--- src/rtl/awb_pkg.sv ---
// Shared types and constants for the auto-white-balance gain controller.
// Includes the saturating accumulator helper used by the per-channel sums.
package awb_pkg;

    localparam int PW      = 10;
    localparam int RX_DW   = 4 * PW;
    localparam int ACC_W   = 32;
    localparam int HYST_SH = 4;

    localparam logic [2:0] GAIN_MIN   = 3'd1;
    localparam logic [2:0] GAIN_MAX   = 3'd7;
    localparam logic [2:0] GAIN_UNITY = 3'd4;

    typedef enum logic [1:0] {
        IDLE  = 2'd0,
        ACCUM = 2'd1,
        CALC  = 2'd2
    } awb_state_t;

    // Adds a two-pixel term to a channel sum, pinning at all-ones instead of wrapping.
    function automatic logic [ACC_W-1:0] sat_add(input logic [ACC_W-1:0] acc,
                                                 input logic [PW:0]      term);
        logic [ACC_W:0] sum;
        sum = {1'b0, acc} + {{(ACC_W - PW){1'b0}}, term};
        return sum[ACC_W] ? {ACC_W{1'b1}} : sum[ACC_W-1:0];
    endfunction

endpackage

--- src/rtl/awb_if.sv ---
// CSI-2 RX pixel stream as tapped from the line-buffer bridge path.
// The controller only observes it, so the slave side is inputs only.
interface awb_if;
    import awb_pkg::*;

    logic [3:0]       mipi_inst1_VSYNC;
    logic [3:0]       mipi_inst1_HSYNC;
    logic             mipi_inst1_VALID;
    logic [RX_DW-1:0] mipi_inst1_DATA;

    modport master (
        output mipi_inst1_VSYNC,
        output mipi_inst1_HSYNC,
        output mipi_inst1_VALID,
        output mipi_inst1_DATA
    );

    modport slave (
        input mipi_inst1_VSYNC,
        input mipi_inst1_HSYNC,
        input mipi_inst1_VALID,
        input mipi_inst1_DATA
    );
endinterface

--- src/rtl/awb_gain_step.sv ---
// One channel of the CALC pipeline: latch sums/codes, multiply, then compare
// the weighted channel against the weighted green with hysteresis and clamp.
module awb_gain_step
    import awb_pkg::*;
(
    input  logic             mipi_pclk,
    input  logic             i_arstn,
    input  logic             en_lat,
    input  logic             en_mul,
    input  logic             en_cmp,
    input  logic [ACC_W-1:0] c_sum,
    input  logic [ACC_W-1:0] g_sum,
    input  logic [2:0]       c_code,
    input  logic [2:0]       g_code,
    output logic [2:0]       step_code
);

    logic [ACC_W-1:0] c_sum_r;
    logic [ACC_W-1:0] g_sum_r;
    logic [2:0]       c_code_r;
    logic [2:0]       g_code_r;
    logic [ACC_W+2:0] cw_r;
    logic [ACC_W+2:0] gw_r;
    logic             g_zero_r;
    logic [ACC_W+3:0] e_s;
    logic [ACC_W+3:0] g36_s;
    logic [ACC_W+3:0] h_s;
    logic [2:0]       next_code_s;

    // Operand latch and multiply stages.
    always_ff @(posedge mipi_pclk or negedge i_arstn) begin
        if (!i_arstn) begin
            c_sum_r  <= {ACC_W{1'b0}};
            g_sum_r  <= {ACC_W{1'b0}};
            c_code_r <= GAIN_UNITY;
            g_code_r <= GAIN_UNITY;
            cw_r     <= {(ACC_W + 3){1'b0}};
            gw_r     <= {(ACC_W + 3){1'b0}};
            g_zero_r <= 1'b1;
        end else begin
            if (en_lat) begin
                c_sum_r  <= c_sum;
                g_sum_r  <= g_sum;
                c_code_r <= c_code;
                g_code_r <= g_code;
            end
            if (en_mul) begin
                cw_r     <= {3'b000, c_sum_r} * {{ACC_W{1'b0}}, c_code_r};
                gw_r     <= {3'b000, g_sum_r} * {{ACC_W{1'b0}}, g_code_r};
                g_zero_r <= (g_sum_r == {ACC_W{1'b0}});
            end
        end
    end

    // Step decision; a frame without green carries no colour information, so hold.
    always_comb begin
        e_s         = {cw_r, 1'b0};
        g36_s       = {1'b0, gw_r};
        h_s         = g36_s >> HYST_SH;
        next_code_s = c_code_r;
        if (g_zero_r) begin
            next_code_s = c_code_r;
        end else if (e_s > g36_s + h_s) begin
            next_code_s = (c_code_r > GAIN_MIN) ? c_code_r - 3'd1 : GAIN_MIN;
        end else if (e_s + h_s < g36_s) begin
            next_code_s = (c_code_r < GAIN_MAX) ? c_code_r + 3'd1 : GAIN_MAX;
        end else begin
            next_code_s = c_code_r;
        end
    end

    // Compare stage result register.
    always_ff @(posedge mipi_pclk or negedge i_arstn) begin
        if (!i_arstn) begin
            step_code <= GAIN_UNITY;
        end else if (en_cmp) begin
            step_code <= next_code_s;
        end else begin
            step_code <= step_code;
        end
    end

endmodule

--- src/rtl/awb_gain_ctrl.sv ---
// Auto-white-balance controller: per-frame Bayer sums from the RX stream and
// red/blue gain stepping, with new codes applied only at frame start.
module awb_gain_ctrl
    import awb_pkg::*;
(
    input  logic       mipi_pclk,
    input  logic       i_arstn,
    awb_if.slave       rx,
    input  logic       i_awb_en,
    input  logic [2:0] i_red_gain_man,
    input  logic [2:0] i_green_gain_man,
    input  logic [2:0] i_blue_gain_man,
    output logic [2:0] red_gain,
    output logic [2:0] green_gain,
    output logic [2:0] blue_gain,
    output logic       o_awb_busy
);

    logic             vs_r, hs_r, valid_r;
    logic [RX_DW-1:0] data_r;
    logic             vs_d_r, hs_d_r, fs_r, fe_r, par_r;
    logic [PW:0]      r_add_r, g_add_r, b_add_r;
    logic [PW:0]      r_add_s, g_add_s, b_add_s;
    logic [PW:0]      p31_s, p20_s;
    logic             fs_s, line_end_s, par_eff_s;
    logic [ACC_W-1:0] r_sum_r, g_sum_r, b_sum_r;
    awb_state_t       state_r, state_s;
    logic [1:0]       calc_cnt_r;
    logic             fs_pend_r;
    logic             en_lat_s, en_mul_s, en_cmp_s, en_wr_s;
    logic [2:0]       r_pend_r, b_pend_r, r_step_s, b_step_s;
    logic             unused_sync_s;

    assign unused_sync_s = ^{rx.mipi_inst1_VSYNC[3:1], rx.mipi_inst1_HSYNC[3:1]};

    // Input register stage.
    always_ff @(posedge mipi_pclk or negedge i_arstn) begin
        if (!i_arstn) begin
            vs_r    <= 1'b0;
            hs_r    <= 1'b0;
            valid_r <= 1'b0;
            data_r  <= {RX_DW{1'b0}};
        end else begin
            vs_r    <= rx.mipi_inst1_VSYNC[0];
            hs_r    <= rx.mipi_inst1_HSYNC[0];
            valid_r <= rx.mipi_inst1_VALID;
            data_r  <= rx.mipi_inst1_DATA;
        end
    end

    assign fs_s       = vs_r & ~vs_d_r;
    assign line_end_s = ~hs_r & hs_d_r;
    assign par_eff_s  = fs_s ? 1'b0 : par_r;
    assign p31_s      = {1'b0, data_r[4*PW-1:3*PW]} + {1'b0, data_r[2*PW-1:PW]};
    assign p20_s      = {1'b0, data_r[3*PW-1:2*PW]} + {1'b0, data_r[PW-1:0]};

    // Route the two pixel pairs of a beat to channels by Bayer line parity.
    always_comb begin
        r_add_s = {(PW + 1){1'b0}};
        g_add_s = {(PW + 1){1'b0}};
        b_add_s = {(PW + 1){1'b0}};
        if (valid_r && hs_r) begin
            if (par_eff_s) begin
                r_add_s = p31_s;
                g_add_s = p20_s;
            end else begin
                g_add_s = p31_s;
                b_add_s = p20_s;
            end
        end else begin
            r_add_s = {(PW + 1){1'b0}};
        end
    end

    // Edge detect, line parity and per-beat channel terms.
    always_ff @(posedge mipi_pclk or negedge i_arstn) begin
        if (!i_arstn) begin
            vs_d_r  <= 1'b0;
            hs_d_r  <= 1'b0;
            fs_r    <= 1'b0;
            fe_r    <= 1'b0;
            par_r   <= 1'b0;
            r_add_r <= {(PW + 1){1'b0}};
            g_add_r <= {(PW + 1){1'b0}};
            b_add_r <= {(PW + 1){1'b0}};
        end else begin
            vs_d_r  <= vs_r;
            hs_d_r  <= hs_r;
            fs_r    <= fs_s;
            fe_r    <= ~vs_r & vs_d_r;
            par_r   <= fs_s ? 1'b0 : (par_r ^ line_end_s);
            r_add_r <= r_add_s;
            g_add_r <= g_add_s;
            b_add_r <= b_add_s;
        end
    end

    // Channel sums; a beat coinciding with frame start seeds the fresh sum.
    always_ff @(posedge mipi_pclk or negedge i_arstn) begin
        if (!i_arstn) begin
            r_sum_r <= {ACC_W{1'b0}};
            g_sum_r <= {ACC_W{1'b0}};
            b_sum_r <= {ACC_W{1'b0}};
        end else if (fs_r) begin
            r_sum_r <= {{(ACC_W - PW - 1){1'b0}}, r_add_r};
            g_sum_r <= {{(ACC_W - PW - 1){1'b0}}, g_add_r};
            b_sum_r <= {{(ACC_W - PW - 1){1'b0}}, b_add_r};
        end else begin
            r_sum_r <= sat_add(r_sum_r, r_add_r);
            g_sum_r <= sat_add(g_sum_r, g_add_r);
            b_sum_r <= sat_add(b_sum_r, b_add_r);
        end
    end

    // Next-state logic; a frame that starts mid-CALC is measured once CALC ends.
    always_comb begin
        state_s = state_r;
        case (state_r)
            IDLE:    state_s = fs_r ? ACCUM : IDLE;
            ACCUM:   state_s = fe_r ? CALC : ACCUM;
            CALC: begin
                if (calc_cnt_r == 2'd3) begin
                    state_s = (fs_pend_r || fs_r) ? ACCUM : IDLE;
                end else begin
                    state_s = CALC;
                end
            end
            default: state_s = IDLE;
        endcase
    end

    assign en_lat_s = (state_r == CALC) && (calc_cnt_r == 2'd0);
    assign en_mul_s = (state_r == CALC) && (calc_cnt_r == 2'd1);
    assign en_cmp_s = (state_r == CALC) && (calc_cnt_r == 2'd2);
    assign en_wr_s  = (state_r == CALC) && (calc_cnt_r == 2'd3);

    // State register, CALC sequencing and busy flag.
    always_ff @(posedge mipi_pclk or negedge i_arstn) begin
        if (!i_arstn) begin
            state_r    <= IDLE;
            calc_cnt_r <= 2'd0;
            fs_pend_r  <= 1'b0;
            o_awb_busy <= 1'b0;
        end else begin
            state_r    <= state_s;
            calc_cnt_r <= (state_r == CALC) ? calc_cnt_r + 2'd1 : 2'd0;
            fs_pend_r  <= (state_r == CALC) ? (fs_pend_r | fs_r) : 1'b0;
            o_awb_busy <= (state_s == CALC);
        end
    end

    awb_gain_step u_step_r (
        .mipi_pclk (mipi_pclk),
        .i_arstn   (i_arstn),
        .en_lat    (en_lat_s),
        .en_mul    (en_mul_s),
        .en_cmp    (en_cmp_s),
        .c_sum     (r_sum_r),
        .g_sum     (g_sum_r),
        .c_code    (red_gain),
        .g_code    (green_gain),
        .step_code (r_step_s)
    );

    awb_gain_step u_step_b (
        .mipi_pclk (mipi_pclk),
        .i_arstn   (i_arstn),
        .en_lat    (en_lat_s),
        .en_mul    (en_mul_s),
        .en_cmp    (en_cmp_s),
        .c_sum     (b_sum_r),
        .g_sum     (g_sum_r),
        .c_code    (blue_gain),
        .g_code    (green_gain),
        .step_code (b_step_s)
    );

    // Pending codes and frame-start apply; manual mode seeds the pending codes.
    always_ff @(posedge mipi_pclk or negedge i_arstn) begin
        if (!i_arstn) begin
            r_pend_r   <= GAIN_UNITY;
            b_pend_r   <= GAIN_UNITY;
            red_gain   <= GAIN_UNITY;
            green_gain <= GAIN_UNITY;
            blue_gain  <= GAIN_UNITY;
        end else begin
            if (fs_r && !i_awb_en) begin
                r_pend_r <= i_red_gain_man;
                b_pend_r <= i_blue_gain_man;
            end else if (en_wr_s) begin
                r_pend_r <= r_step_s;
                b_pend_r <= b_step_s;
            end else begin
                r_pend_r <= r_pend_r;
                b_pend_r <= b_pend_r;
            end
            if (fs_r) begin
                red_gain   <= i_awb_en ? r_pend_r : i_red_gain_man;
                blue_gain  <= i_awb_en ? b_pend_r : i_blue_gain_man;
                green_gain <= i_green_gain_man;
            end
        end
    end

endmodule

--- src/flat_wrapper.sv ---
// flat-port wrapper written by rule: the top's interface ports become plain ports
module awb_gain_ctrl_flat import awb_pkg::*;
  (mipi_pclk, i_arstn, i_awb_en, i_red_gain_man, i_green_gain_man, i_blue_gain_man, red_gain, green_gain, blue_gain, o_awb_busy, rx_mipi_inst1_VSYNC, rx_mipi_inst1_HSYNC, rx_mipi_inst1_VALID, rx_mipi_inst1_DATA);
  awb_if rx_i ();
  input  logic mipi_pclk;
  input  logic i_arstn;
  input  logic i_awb_en;
  input  logic [2:0] i_red_gain_man;
  input  logic [2:0] i_green_gain_man;
  input  logic [2:0] i_blue_gain_man;
  output logic [2:0] red_gain;
  output logic [2:0] green_gain;
  output logic [2:0] blue_gain;
  output logic o_awb_busy;
  input wire logic [$bits(rx_i.mipi_inst1_VSYNC)-1:0] rx_mipi_inst1_VSYNC;
  input wire logic [$bits(rx_i.mipi_inst1_HSYNC)-1:0] rx_mipi_inst1_HSYNC;
  input wire logic [$bits(rx_i.mipi_inst1_VALID)-1:0] rx_mipi_inst1_VALID;
  input wire logic [$bits(rx_i.mipi_inst1_DATA)-1:0] rx_mipi_inst1_DATA;
  assign rx_i.mipi_inst1_VSYNC = rx_mipi_inst1_VSYNC;
  assign rx_i.mipi_inst1_HSYNC = rx_mipi_inst1_HSYNC;
  assign rx_i.mipi_inst1_VALID = rx_mipi_inst1_VALID;
  assign rx_i.mipi_inst1_DATA = rx_mipi_inst1_DATA;
  awb_gain_ctrl u_core (.mipi_pclk(mipi_pclk), .i_arstn(i_arstn), .rx(rx_i), .i_awb_en(i_awb_en), .i_red_gain_man(i_red_gain_man), .i_green_gain_man(i_green_gain_man), .i_blue_gain_man(i_blue_gain_man), .red_gain(red_gain), .green_gain(green_gain), .blue_gain(blue_gain), .o_awb_busy(o_awb_busy));
endmodule
--- config.mk ---
export PLATFORM = ihp-sg13g2
export DESIGN_NAME = awb_gain_ctrl_flat
export DESIGN_NICKNAME = d
export VERILOG_FILES = /design/src/rtl/awb_pkg.sv /design/src/rtl/awb_if.sv /design/src/rtl/awb_gain_step.sv /design/src/rtl/awb_gain_ctrl.sv /design/src/flat_wrapper.sv
export SDC_FILE = /design/constraint.sdc
export NUM_CORES = 2
export LEC_CHECK = 0
export BUFFER_PORTS_ARGS = -buffer_cell sg13g2_buf_4
export CAP_MARGIN = 20
export CORE_ASPECT_RATIO = 1.75
export CORE_MARGIN = 20
export CORE_UTILIZATION = 38
export CTS_BUF_LIST = sg13g2_buf_8
export DETAILED_ROUTE_END_ITERATION = 6
export PLACE_DENSITY = 0.57
export SYNTH_ARGS = -nofsm -noshare
export SYNTH_HDL_FRONTEND = slang
export SYNTH_SLANG_ARGS = --single-unit
--- constraint.sdc ---
create_clock -name mipi_pclk -period 8.2 [get_ports mipi_pclk]
set_input_delay 1.23 -clock mipi_pclk [delete_from_list [all_inputs] [get_ports mipi_pclk]]
set_output_delay 1.23 -clock mipi_pclk [all_outputs]
set_load 0.02 [all_outputs]
--- ihp-sg13g2_excerpts/config.mk ---
# From ihp-sg13g2/config.mk (excerpt)
# A value set with ?= is a default, which the design's own settings replace.
export DONT_USE_CELLS += \
sg13g2_lgcp_1 \
sg13g2_sighold \
sg13g2_slgcp_1 \
sg13g2_dfrbp_2
export IO_PLACER_V ?= Metal2
export IO_PLACER_H ?= Metal3
export CORE_MARGIN ?= 17.5
export PLACE_DENSITY ?= 0.65
export MIN_ROUTING_LAYER    ?= Metal2
export MAX_ROUTING_LAYER    ?= Metal5
--- ihp-sg13g2_excerpts/tech.lef ---
# From ihp-sg13g2/lef/sg13g2_tech.lef (excerpt)
LAYER Metal1
  TYPE ROUTING ;
  DIRECTION HORIZONTAL ;
  PITCH 0.42 ;
  WIDTH 0.16 ;
END Metal1
LAYER Metal2
  TYPE ROUTING ;
  DIRECTION VERTICAL ;
  PITCH 0.48 ;
  WIDTH 0.20 ;
END Metal2
LAYER Metal3
  TYPE ROUTING ;
  DIRECTION HORIZONTAL ;
  PITCH 0.42 ;
  WIDTH 0.20 ;
END Metal3
LAYER Metal4
  TYPE ROUTING ;
  DIRECTION VERTICAL ;
  PITCH 0.48 ;
  WIDTH 0.20 ;
END Metal4
LAYER Metal5
  TYPE ROUTING ;
  DIRECTION HORIZONTAL ;
  PITCH 0.42 ;
  WIDTH 0.20 ;
END Metal5
# From ihp-sg13g2/lef/sg13g2_stdcell.lef (excerpt)
SITE CoreSite
  CLASS CORE ;
  SIZE 0.48 BY 3.78 ;
END CoreSite
--- ihp-sg13g2_excerpts/setRC.tcl ---
# From ihp-sg13g2/setRC.tcl (excerpt)
# kohm/um and pF/um, for estimates until the routed wires are extracted.
set_layer_rc -layer Metal2 -resistance 2.53519E-03 -capacitance 1.69121E-04
set_layer_rc -layer Metal3 -resistance 1.54329E-03 -capacitance 1.82832E-04
set_layer_rc -layer Metal4 -resistance 6.31424E-04 -capacitance 1.66454E-04
set_layer_rc -layer Metal5 -resistance 6.84051E-04 -capacitance 8.57431E-05
set_wire_rc -signal -resistance 2.07259E-03 -capacitance 1.73072E-04
set_wire_rc -clock -resistance 2.48603E-03 -capacitance 1.44812E-04
--- ihp-sg13g2_excerpts/cells.lib ---
/* Parts of the Liberty data used for synthesis and timing (excerpt, values as in the source).
   Cells: for some kinds of gate, the type with the most total area after synthesis. It also covers
   part of the worst setup path after layout. Delay tables are given for some arcs of that path. Of
   an arc's conditions, only those that set its delay on the path are kept. The other tables are
   samples, cut to their first index points. Other cells, attributes and tables are omitted. */
/* ihp-sg13g2/lib/sg13g2_stdcell_typ_1p20V_25C.lib */
library (sg13g2_stdcell_typ_1p20V_25C) {
  delay_model : table_lookup;
  capacitive_load_unit (1,pf);
  leakage_power_unit : "1pW";
  time_unit : "1ns";
  voltage_unit : "1V";
  nom_temperature : 25;
  nom_voltage : 1.2;
  operating_conditions (sg13g2_stdcell_typ_1p20V_25C) {
    process : 1;
    temperature : 25;
    voltage : 1.2;
  }
  lu_table_template (TIMING_DELAY_7x7ds1) {
    variable_1 : input_net_transition;
    variable_2 : total_output_net_capacitance;
  }
  power_lut_template (passive_POWER_7x1ds1) {
    variable_1 : input_transition_time;
  }
  cell (sg13g2_a221oi_1) {
    area : 14.5152;
    pin (Y) {
      direction : "output";
      function : "!((A1*A2)+(B1*B2)+C1)";
      timing () {
        related_pin : "B1";
        timing_sense : negative_unate;
        timing_type : combinational;
        when : "(A1 * !A2 * B2 * !C1)";
        cell_fall (TIMING_DELAY_7x7ds1) {
          index_1 ("0.0186, 0.0966, 0.174, 0.3294, 0.6408, 1.263, 2.5074");
          index_2 ("0.001, 0.0234, 0.039, 0.0648, 0.108, 0.18, 0.3");
          values ( \
            "0.0456987, 0.140543, 0.204977, 0.311165, 0.488858, 0.783945, 1.27583", \
            "0.0772352, 0.182867, 0.247744, 0.354006, 0.531577, 0.826971, 1.31864", \
            "0.0973099, 0.22022, 0.288454, 0.39594, 0.573366, 0.868583, 1.36089", \
            "0.125271, 0.279726, 0.35872, 0.474954, 0.656384, 0.951571, 1.4426", \
            "0.164035, 0.369101, 0.468489, 0.607673, 0.810948, 1.11896, 1.61198", \
            "0.214233, 0.495308, 0.626451, 0.807252, 1.05676, 1.41303, 1.94152", \
            "0.276867, 0.662791, 0.844992, 1.08689, 1.41815, 1.86809, 2.49803" \
          );
        }
      }
    }
    pin (A1) {
      direction : "input";
      capacitance : 0.00296655;
    }
    pin (A2) {
      direction : "input";
      capacitance : 0.00300247;
    }
    pin (B1) {
      direction : "input";
      capacitance : 0.00292453;
    }
    pin (B2) {
      direction : "input";
      capacitance : 0.00302059;
    }
    pin (C1) {
      direction : "input";
      capacitance : 0.0028559;
    }
  }
  cell (sg13g2_dfrbpq_1) {
    area : 48.9888;
    cell_leakage_power : 510.516;
    pin (Q) {
      direction : "output";
      function : "IQ";
    }
    pin (CLK) {
      direction : "input";
      capacitance : 0.00276968;
      internal_power () {
        rise_power (passive_POWER_7x1ds1) {
          index_1 ("0.0186, 0.0966");
          values ( \
            "0.0110468, 0.0106605" \
          );
        }
      }
    }
    pin (D) {
      direction : "input";
      capacitance : 0.00141962;
    }
    pin (RESET_B) {
      direction : "input";
      capacitance : 0.00508666;
    }
    ff (IQ,IQN) {
      clear : "RESET_B'";
      clocked_on : "CLK";
      next_state : "D";
    }
  }
  cell (sg13g2_nand2_2) {
    area : 10.8864;
    pin (Y) {
      direction : "output";
      function : "!(A*B)";
      timing () {
        related_pin : "B";
        timing_sense : negative_unate;
        timing_type : combinational;
        cell_fall (TIMING_DELAY_7x7ds1) {
          index_1 ("0.0186, 0.0966, 0.174, 0.3294, 0.6408, 1.263, 2.5074");
          index_2 ("0.001, 0.0468, 0.078, 0.1296, 0.216, 0.36, 0.6");
          values ( \
            "0.0335398, 0.133185, 0.199677, 0.309473, 0.493418, 0.799786, 1.31017", \
            "0.0573555, 0.170153, 0.237361, 0.347459, 0.53152, 0.838136, 1.34871", \
            "0.0707263, 0.201703, 0.271956, 0.383336, 0.567648, 0.874229, 1.38559", \
            "0.0874377, 0.253501, 0.332187, 0.450887, 0.638709, 0.946017, 1.45676", \
            "0.109149, 0.33448, 0.431088, 0.567201, 0.771483, 1.08904, 1.60204", \
            "0.141235, 0.454795, 0.580609, 0.752435, 0.993675, 1.34648, 1.8855", \
            "0.190172, 0.620193, 0.797667, 1.02807, 1.33693, 1.76615, 2.37824" \
          );
        }
      }
    }
    pin (A) {
      direction : "input";
      capacitance : 0.00559162;
    }
    pin (B) {
      direction : "input";
      capacitance : 0.00571313;
    }
  }
  cell (sg13g2_o21ai_1) {
    area : 9.072;
    cell_leakage_power : 126.64;
    pin (Y) {
      direction : "output";
      function : "!((A1+A2)*B1)";
    }
    pin (A1) {
      direction : "input";
      capacitance : 0.00337155;
    }
    pin (A2) {
      direction : "input";
      capacitance : 0.0033406;
    }
    pin (B1) {
      direction : "input";
      capacitance : 0.00320963;
    }
  }
  cell (sg13g2_xnor2_1) {
    area : 14.5152;
    cell_leakage_power : 194.767;
    pin (Y) {
      direction : "output";
      function : "!(A^B)";
      timing () {
        related_pin : "B";
        timing_sense : non_unate;
        timing_type : combinational;
        cell_fall (TIMING_DELAY_7x7ds1) {
          index_1 ("0.0186, 0.0966, 0.174, 0.3294, 0.6408, 1.263, 2.5074");
          index_2 ("0.001, 0.0234, 0.039, 0.0648, 0.108, 0.18, 0.3");
          values ( \
            "0.0417193, 0.137047, 0.201079, 0.306714, 0.483506, 0.778165, 1.26886", \
            "0.0675306, 0.173567, 0.238452, 0.344595, 0.521668, 0.816716, 1.30723", \
            "0.0833229, 0.204682, 0.272579, 0.380088, 0.557519, 0.852631, 1.3439", \
            "0.103702, 0.256029, 0.332223, 0.44697, 0.62826, 0.924057, 1.41522", \
            "0.127592, 0.335639, 0.429565, 0.561897, 0.759877, 1.06631, 1.56026", \
            "0.154377, 0.452272, 0.576103, 0.743953, 0.978479, 1.3217, 1.84264", \
            "0.190643, 0.607598, 0.784516, 1.01205, 1.31491, 1.73413, 2.3301" \
          );
        }
      }
    }
    pin (A) {
      direction : "input";
      capacitance : 0.00562179;
    }
    pin (B) {
      direction : "input";
      capacitance : 0.00508831;
    }
  }
}
Use of the excerpt's cells after synthesis
Instances and area: dfrbpq_1 (count 414, total area 20281.4 um^2); xnor2_1 (count 441, total area 6401.2 um^2); o21ai_1 (count 557, total area 5053.1 um^2); a221oi_1 (count 80, total area 1161.2 um^2); nand2_2 (count 10, total area 108.9 um^2); other types (34) (count 3533, total area 33030.1 um^2); total (count 5035, total area 66035.9 um^2).

Cell delays on the worst setup path of the routed design
Extracted parasitics: loads include the wires, and delays are computed at the effective capacitance, not at the whole load.

Kind: reg2reg. Launch clock arrival: 0.3350 ns.

Arcs: dfrbpq_1 (pins CLK to Q, edge in and out rise to rise, input wire delay 0.0000 ns, input transition 0.0332 ns, load capacitance 0.0272 pF, arc delay 0.2390 ns); buf_1 (pins A to X, edge in and out rise to rise, input wire delay 0.0002 ns, input transition 0.1161 ns, load capacitance 0.0418 pF, arc delay 0.2058 ns); buf_1 (pins A to X, edge in and out rise to rise, input wire delay 0.0006 ns, input transition 0.1756 ns, load capacitance 0.0369 pF, arc delay 0.2084 ns); or2_1 (pins B to X, edge in and out rise to rise, input wire delay 0.0003 ns, input transition 0.1563 ns, load capacitance 0.0320 pF, arc delay 0.1936 ns); nand2_2 (pins B to Y, edge in and out rise to fall, input wire delay 0.0002 ns, input transition 0.1360 ns, load capacitance 0.0118 pF, arc delay 0.0930 ns); or4_1 (pins A to X, edge in and out fall to fall, input wire delay 0.0001 ns, input transition 0.0678 ns, load capacitance 0.0043 pF, arc delay 0.2156 ns); a221oi_1 (pins A1 to Y, edge in and out fall to rise, input wire delay 0.0000 ns, input transition 0.0474 ns, load capacitance 0.0432 pF, arc delay 0.4917 ns); a221oi_1 (pins B1 to Y, edge in and out rise to fall, input wire delay 0.0030 ns, input transition 0.5849 ns, load capacitance 0.0270 pF, arc delay 0.3748 ns); o21ai_1 (pins A1 to Y, edge in and out fall to rise, input wire delay 0.0011 ns, input transition 0.2860 ns, load capacitance 0.0180 pF, arc delay 0.2746 ns); xor2_1 (pins A to X, edge in and out rise to fall, input wire delay 0.0001 ns, input transition 0.2272 ns, load capacitance 0.0422 pF, arc delay 0.3097 ns); a22oi_1 (pins A2 to Y, edge in and out fall to rise, input wire delay 0.0008 ns, input transition 0.2646 ns, load capacitance 0.0083 pF, arc delay 0.1764 ns); nand2_1 (pins A to Y, edge in and out rise to fall, input wire delay 0.0001 ns, input transition 0.1264 ns, load capacitance 0.0201 pF, arc delay 0.1614 ns); nor4_1 (pins A to Y, edge in and out fall to rise, input wire delay 0.0003 ns, input transition 0.1411 ns, load capacitance 0.0212 pF, arc delay 0.3930 ns); nand4_1 (pins D to Y, edge in and out rise to fall, input wire delay 0.0008 ns, input transition 0.3989 ns, load capacitance 0.0046 pF, arc delay 0.1944 ns); nor4_1 (pins B to Y, edge in and out fall to rise, input wire delay 0.0001 ns, input transition 0.1125 ns, load capacitance 0.0043 pF, arc delay 0.1794 ns); nand4_1 (pins D to Y, edge in and out rise to fall, input wire delay 0.0000 ns, input transition 0.1394 ns, load capacitance 0.0074 pF, arc delay 0.1712 ns); nor2_1 (pins B to Y, edge in and out fall to rise, input wire delay 0.0001 ns, input transition 0.1186 ns, load capacitance 0.0087 pF, arc delay 0.1136 ns); a22oi_1 (pins A2 to Y, edge in and out rise to fall, input wire delay 0.0001 ns, input transition 0.1010 ns, load capacitance 0.0329 pF, arc delay 0.2211 ns); nor2_2 (pins B to Y, edge in and out fall to rise, input wire delay 0.0015 ns, input transition 0.2071 ns, load capacitance 0.0076 pF, arc delay 0.0966 ns); and3_1 (pins B to X, edge in and out rise to rise, input wire delay 0.0000 ns, input transition 0.0778 ns, load capacitance 0.0165 pF, arc delay 0.1748 ns); xnor2_1 (pins B to Y, edge in and out rise to fall, input wire delay 0.0002 ns, input transition 0.0868 ns, load capacitance 0.0040 pF, arc delay 0.0782 ns); a221oi_1 (pins B1 to Y, edge in and out fall to rise, input wire delay 0.0000 ns, input transition 0.0568 ns, load capacitance 0.0130 pF, arc delay 0.2167 ns); mux2_1 (pins A1 to X, edge in and out rise to rise, input wire delay 0.0002 ns, input transition 0.2246 ns, load capacitance 0.0030 pF, arc delay 0.1463 ns).

Arrival: 5.2742 ns. Required time: 8.4140 ns. Slack: 3.1399 ns.

==> results.md <==
* Critical path class: flip-flop to flip-flop
* CTS tree: built
* Filler instances at 11300
* Wirelength per Cell at 27.6 um
* Mapped Cells at 5035
* Antenna violations before repair at 1
* CP Capture Type: flip-flop
* # IOs at 71
* Max Fclk at 198 MHz
* Post-synthesis compound-gate area fraction at 0.170
* Crit path time final at 5.06 ns
* Ys Warns at 1
* Tap cell count at 0
* Most numerous cell on the critical path: a221oi_1
* Post-Syn Area at around 66000 sq um
* CP peak stage delay at 0.49 ns
* RSZ-0062 raised after global routing: no
* Die Wd at 355 um
* Setup TNS at 0 ns
* P&R area growth vs syn at -0.926%
* Setup Skew at 0.0294 ns
* Via density at 6.58
* Cts repair resizes at 0
* Global route total overflow at 0
* CP max FO at 8
* # port buffers at 64
* Hold Crit Class: flip-flop to flip-flop
* Share of post-route cells with drive strength above 1 at 0.0362
* GR Util All Layers at 0.0814
* Dominant synthesized flop cell: dfrbpq_1
* CTS Root Cell: buf_8
* Outcome: completed
* Area post-placement at 63900 sq um
* Worst path cell trace: buf_1, buf_1, or2_1, nand2_2, or4_1, a221oi_1, a221oi_1, o21ai_1, xor2_1, a22oi_1, nand2_1, nor4_1, nand4_1, nor4_1, nand4_1, nor2_1, a22oi_1, nor2_2, and3_1, xnor2_1, a221oi_1, mux2_1
* Pwr Density at approximately 110 nW/um^2
* Max VDD drop at 5.95 mV
* CP Launch Type: flip-flop
* Die height at 591 um
* Routed Antenna Nets at 0
* Via count at 32200
* Fin. Hold Viols at 0
* Synth unique cells at 39
* Arrival @ worst endpoint at 5.27 ns
* Reg clk slew, reported paths at 0.03 ns
* Ranking of synthesized cells by area: dfrbpq_1 31%, xnor2_1 9.7%, o21ai_1 7.7%, nand2_1 7.4%, xor2_1 5.0%
* Fin. max-slew vios at 0
* Hpwl dp at about 110 mm
* Synth Register Bits at 414
* Clk Latency, worst-skew pair at around 0.35 ns
* Clock sinks at 414
* Top post-synthesis cells by count: 674 x nand2_1, 557 x o21ai_1, 441 x xnor2_1
* Max-fanout violation count at 0
* Hold slack at between 0.2 and 0.25 ns
* Number of DRC markers in iteration 0 at 2254
* Synthesized-area fraction occupied by and/or/nand/nor cells at 0.244
* Max_cap viols at 0
* Total iterations of the first detailed-routing run at 5
* Worst EP required at ~8.4 ns
* Num CTS Buffers at 61
* Syn avg cell area at 13.1 sq um
* Tcrit/Tclk final at 0.617
* Syn_nets at 5096
* Largest net degree at the start of global routing at 9
* Leakage at between 6 and 7 uW
* Htree depth at 3
* Row cnt at 145
* Final setup viols at 0
* Initial Utilization at 0.383
* Max stage delay cell, worst path: a221oi_1
* Final nets at 4952
* Finished Cell Area at around 65000 sq um
* Yosys top cell area share at 0.307
* Final core utilization at 0.379
* Bufs and invs on worst path at 2
* # DRC at 0
* Hold buffers post-CTS at 0
* First-pass GRT wire length at between 200 and 250 mm
* Worst path top cell family by delay: simple AND/OR/NAND/NOR gates
* Vias in the first global route at between 20000 and 30000
* Slew HR at 0.698
* XOR/XNOR Fraction of Synth Area at 0.147
* CTS Buffer Depth at 3
* Seq/Total Area, Yosys at 0.307
* Final worst setup slack at 3.14 ns
* Core area at 173000 sq um
* Post-synth top area cell: dfrbpq_1
* Die footprint at 210000 sq um
* GP Congestion at 0.502
* Multiplexer share of the synthesized area at 0.0343
* Most numerous cell in the Yosys netlist: nand2_1
* Main combinational cell family by area after synthesis: simple AND/OR/NAND/NOR gates
* Post-Route WL at 135 mm
* Post-CTS setup buffers at 0
* Pre-CTS WS at 3.10 ns
* Reg2reg setup slack at 3.14 ns
* Slew @ Worst Pin at between 0.7 and 0.8 ns
==> final timing paths <==
path	from	to	cells past startpoint
max in group asynchronous	i_arstn	u_core.u_step_r.g_sum_r[11]	8
worst min register to register	u_core.vs_r	u_core.vs_d_r	0
worst min-delay path	u_core.vs_r	u_core.vs_d_r	0
worst max-delay path	u_core.u_step_r.gw_r[4]	u_core.u_step_b.step_code[1]	22
worst max register to register	u_core.u_step_r.gw_r[4]	u_core.u_step_b.step_code[1]	22
min in group asynchronous	i_arstn	u_core.u_step_r.cw_r[22]	1
==> layout make-up <==
class,count,area (sq um),area share
clock buffers,65,1530,0.0234
diodes,1,5.44,0.0000832
repair buffers,393,3320,0.0507
inverters,177,980,0.0150
multi-input cells,3844,39300,0.601
flip-flops and latches,414,20300,0.310
clock inverters,1,7.26,0.000111
==> routing by layer <==
metal   vias up  global-route usage  routed length (um)
Metal3     1134              0.0968               44700
Metal2    14500               0.238               80000
Metal1    16600                   -                   -
Metal5        -                   0                  22
Metal4        7             0.00557               10100
==> power breakdown <==
group | total (uW) | switching [uW] | internal, uW
combinational | 2510 | 1510 | 1010
sequential | 3320 | 236 | 3090
clock | 1100 | 507 | 583
==> cells by family after synthesis <==
| family | after synthesis |
|---|---|
| and+or+nand+nor | 1922 |
| buffers and inverters | 777 |
| xor gates and xnor gates | 669 |
| DFF | 414 |
| AOI/OAI and AO/OA | 1128 |
| muxes | 125 |
==> through the flow <==
stage | std cells | power, uW
global route | 4894 | 7350
global placement | 4828 | 5850
detailed placement | 4828 | 5880
finish | 4895 | 6940
CTS | 4894 | 6980
floorplan | 5035 | 5290
==> sequential cells by signal (all words and copies together) (netlist names), 11 cells and up <==
name                     flops
u_core.data_r               40
u_core.u_step_b.cw_r        35
u_core.u_step_r.cw_r        35
u_core.u_step_r.gw_r        35
u_core.b_sum_r              32
u_core.g_sum_r              32
u_core.r_sum_r              32
u_core.u_step_b.c_sum_r     32
u_core.u_step_r.c_sum_r     32
u_core.u_step_r.g_sum_r     32
u_core.b_add_r              11
u_core.g_add_r              11
u_core.r_add_r              11
==> cells in the final DEF, fill, tap and decap left out, drive strengths merged <==
| master | count |
|---|---|
| and2 | 149 |
| and4 | 16 |
| dfrbpq | 414 |
| nand2b | 96 |
| nand3b | 13 |
| buf | 458 |
| antennanp | 1 |
| nor2b | 98 |
| nor4 | 41 |
| nand2 | 684 |
| nand4 | 43 |
| nor2 | 405 |
| a21oi | 325 |
| a21o | 91 |
| inv | 178 |
| o21ai | 557 |
| or3 | 19 |
| a221oi | 80 |
| nor3 | 74 |
| or4 | 11 |
| a22oi | 75 |
| nand3 | 112 |
| or2 | 128 |
| xnor2 | 441 |
| mux2 | 125 |
| xor2 | 228 |
| and3 | 33 |
Note: power is estimated with default switching activity, not from simulation.
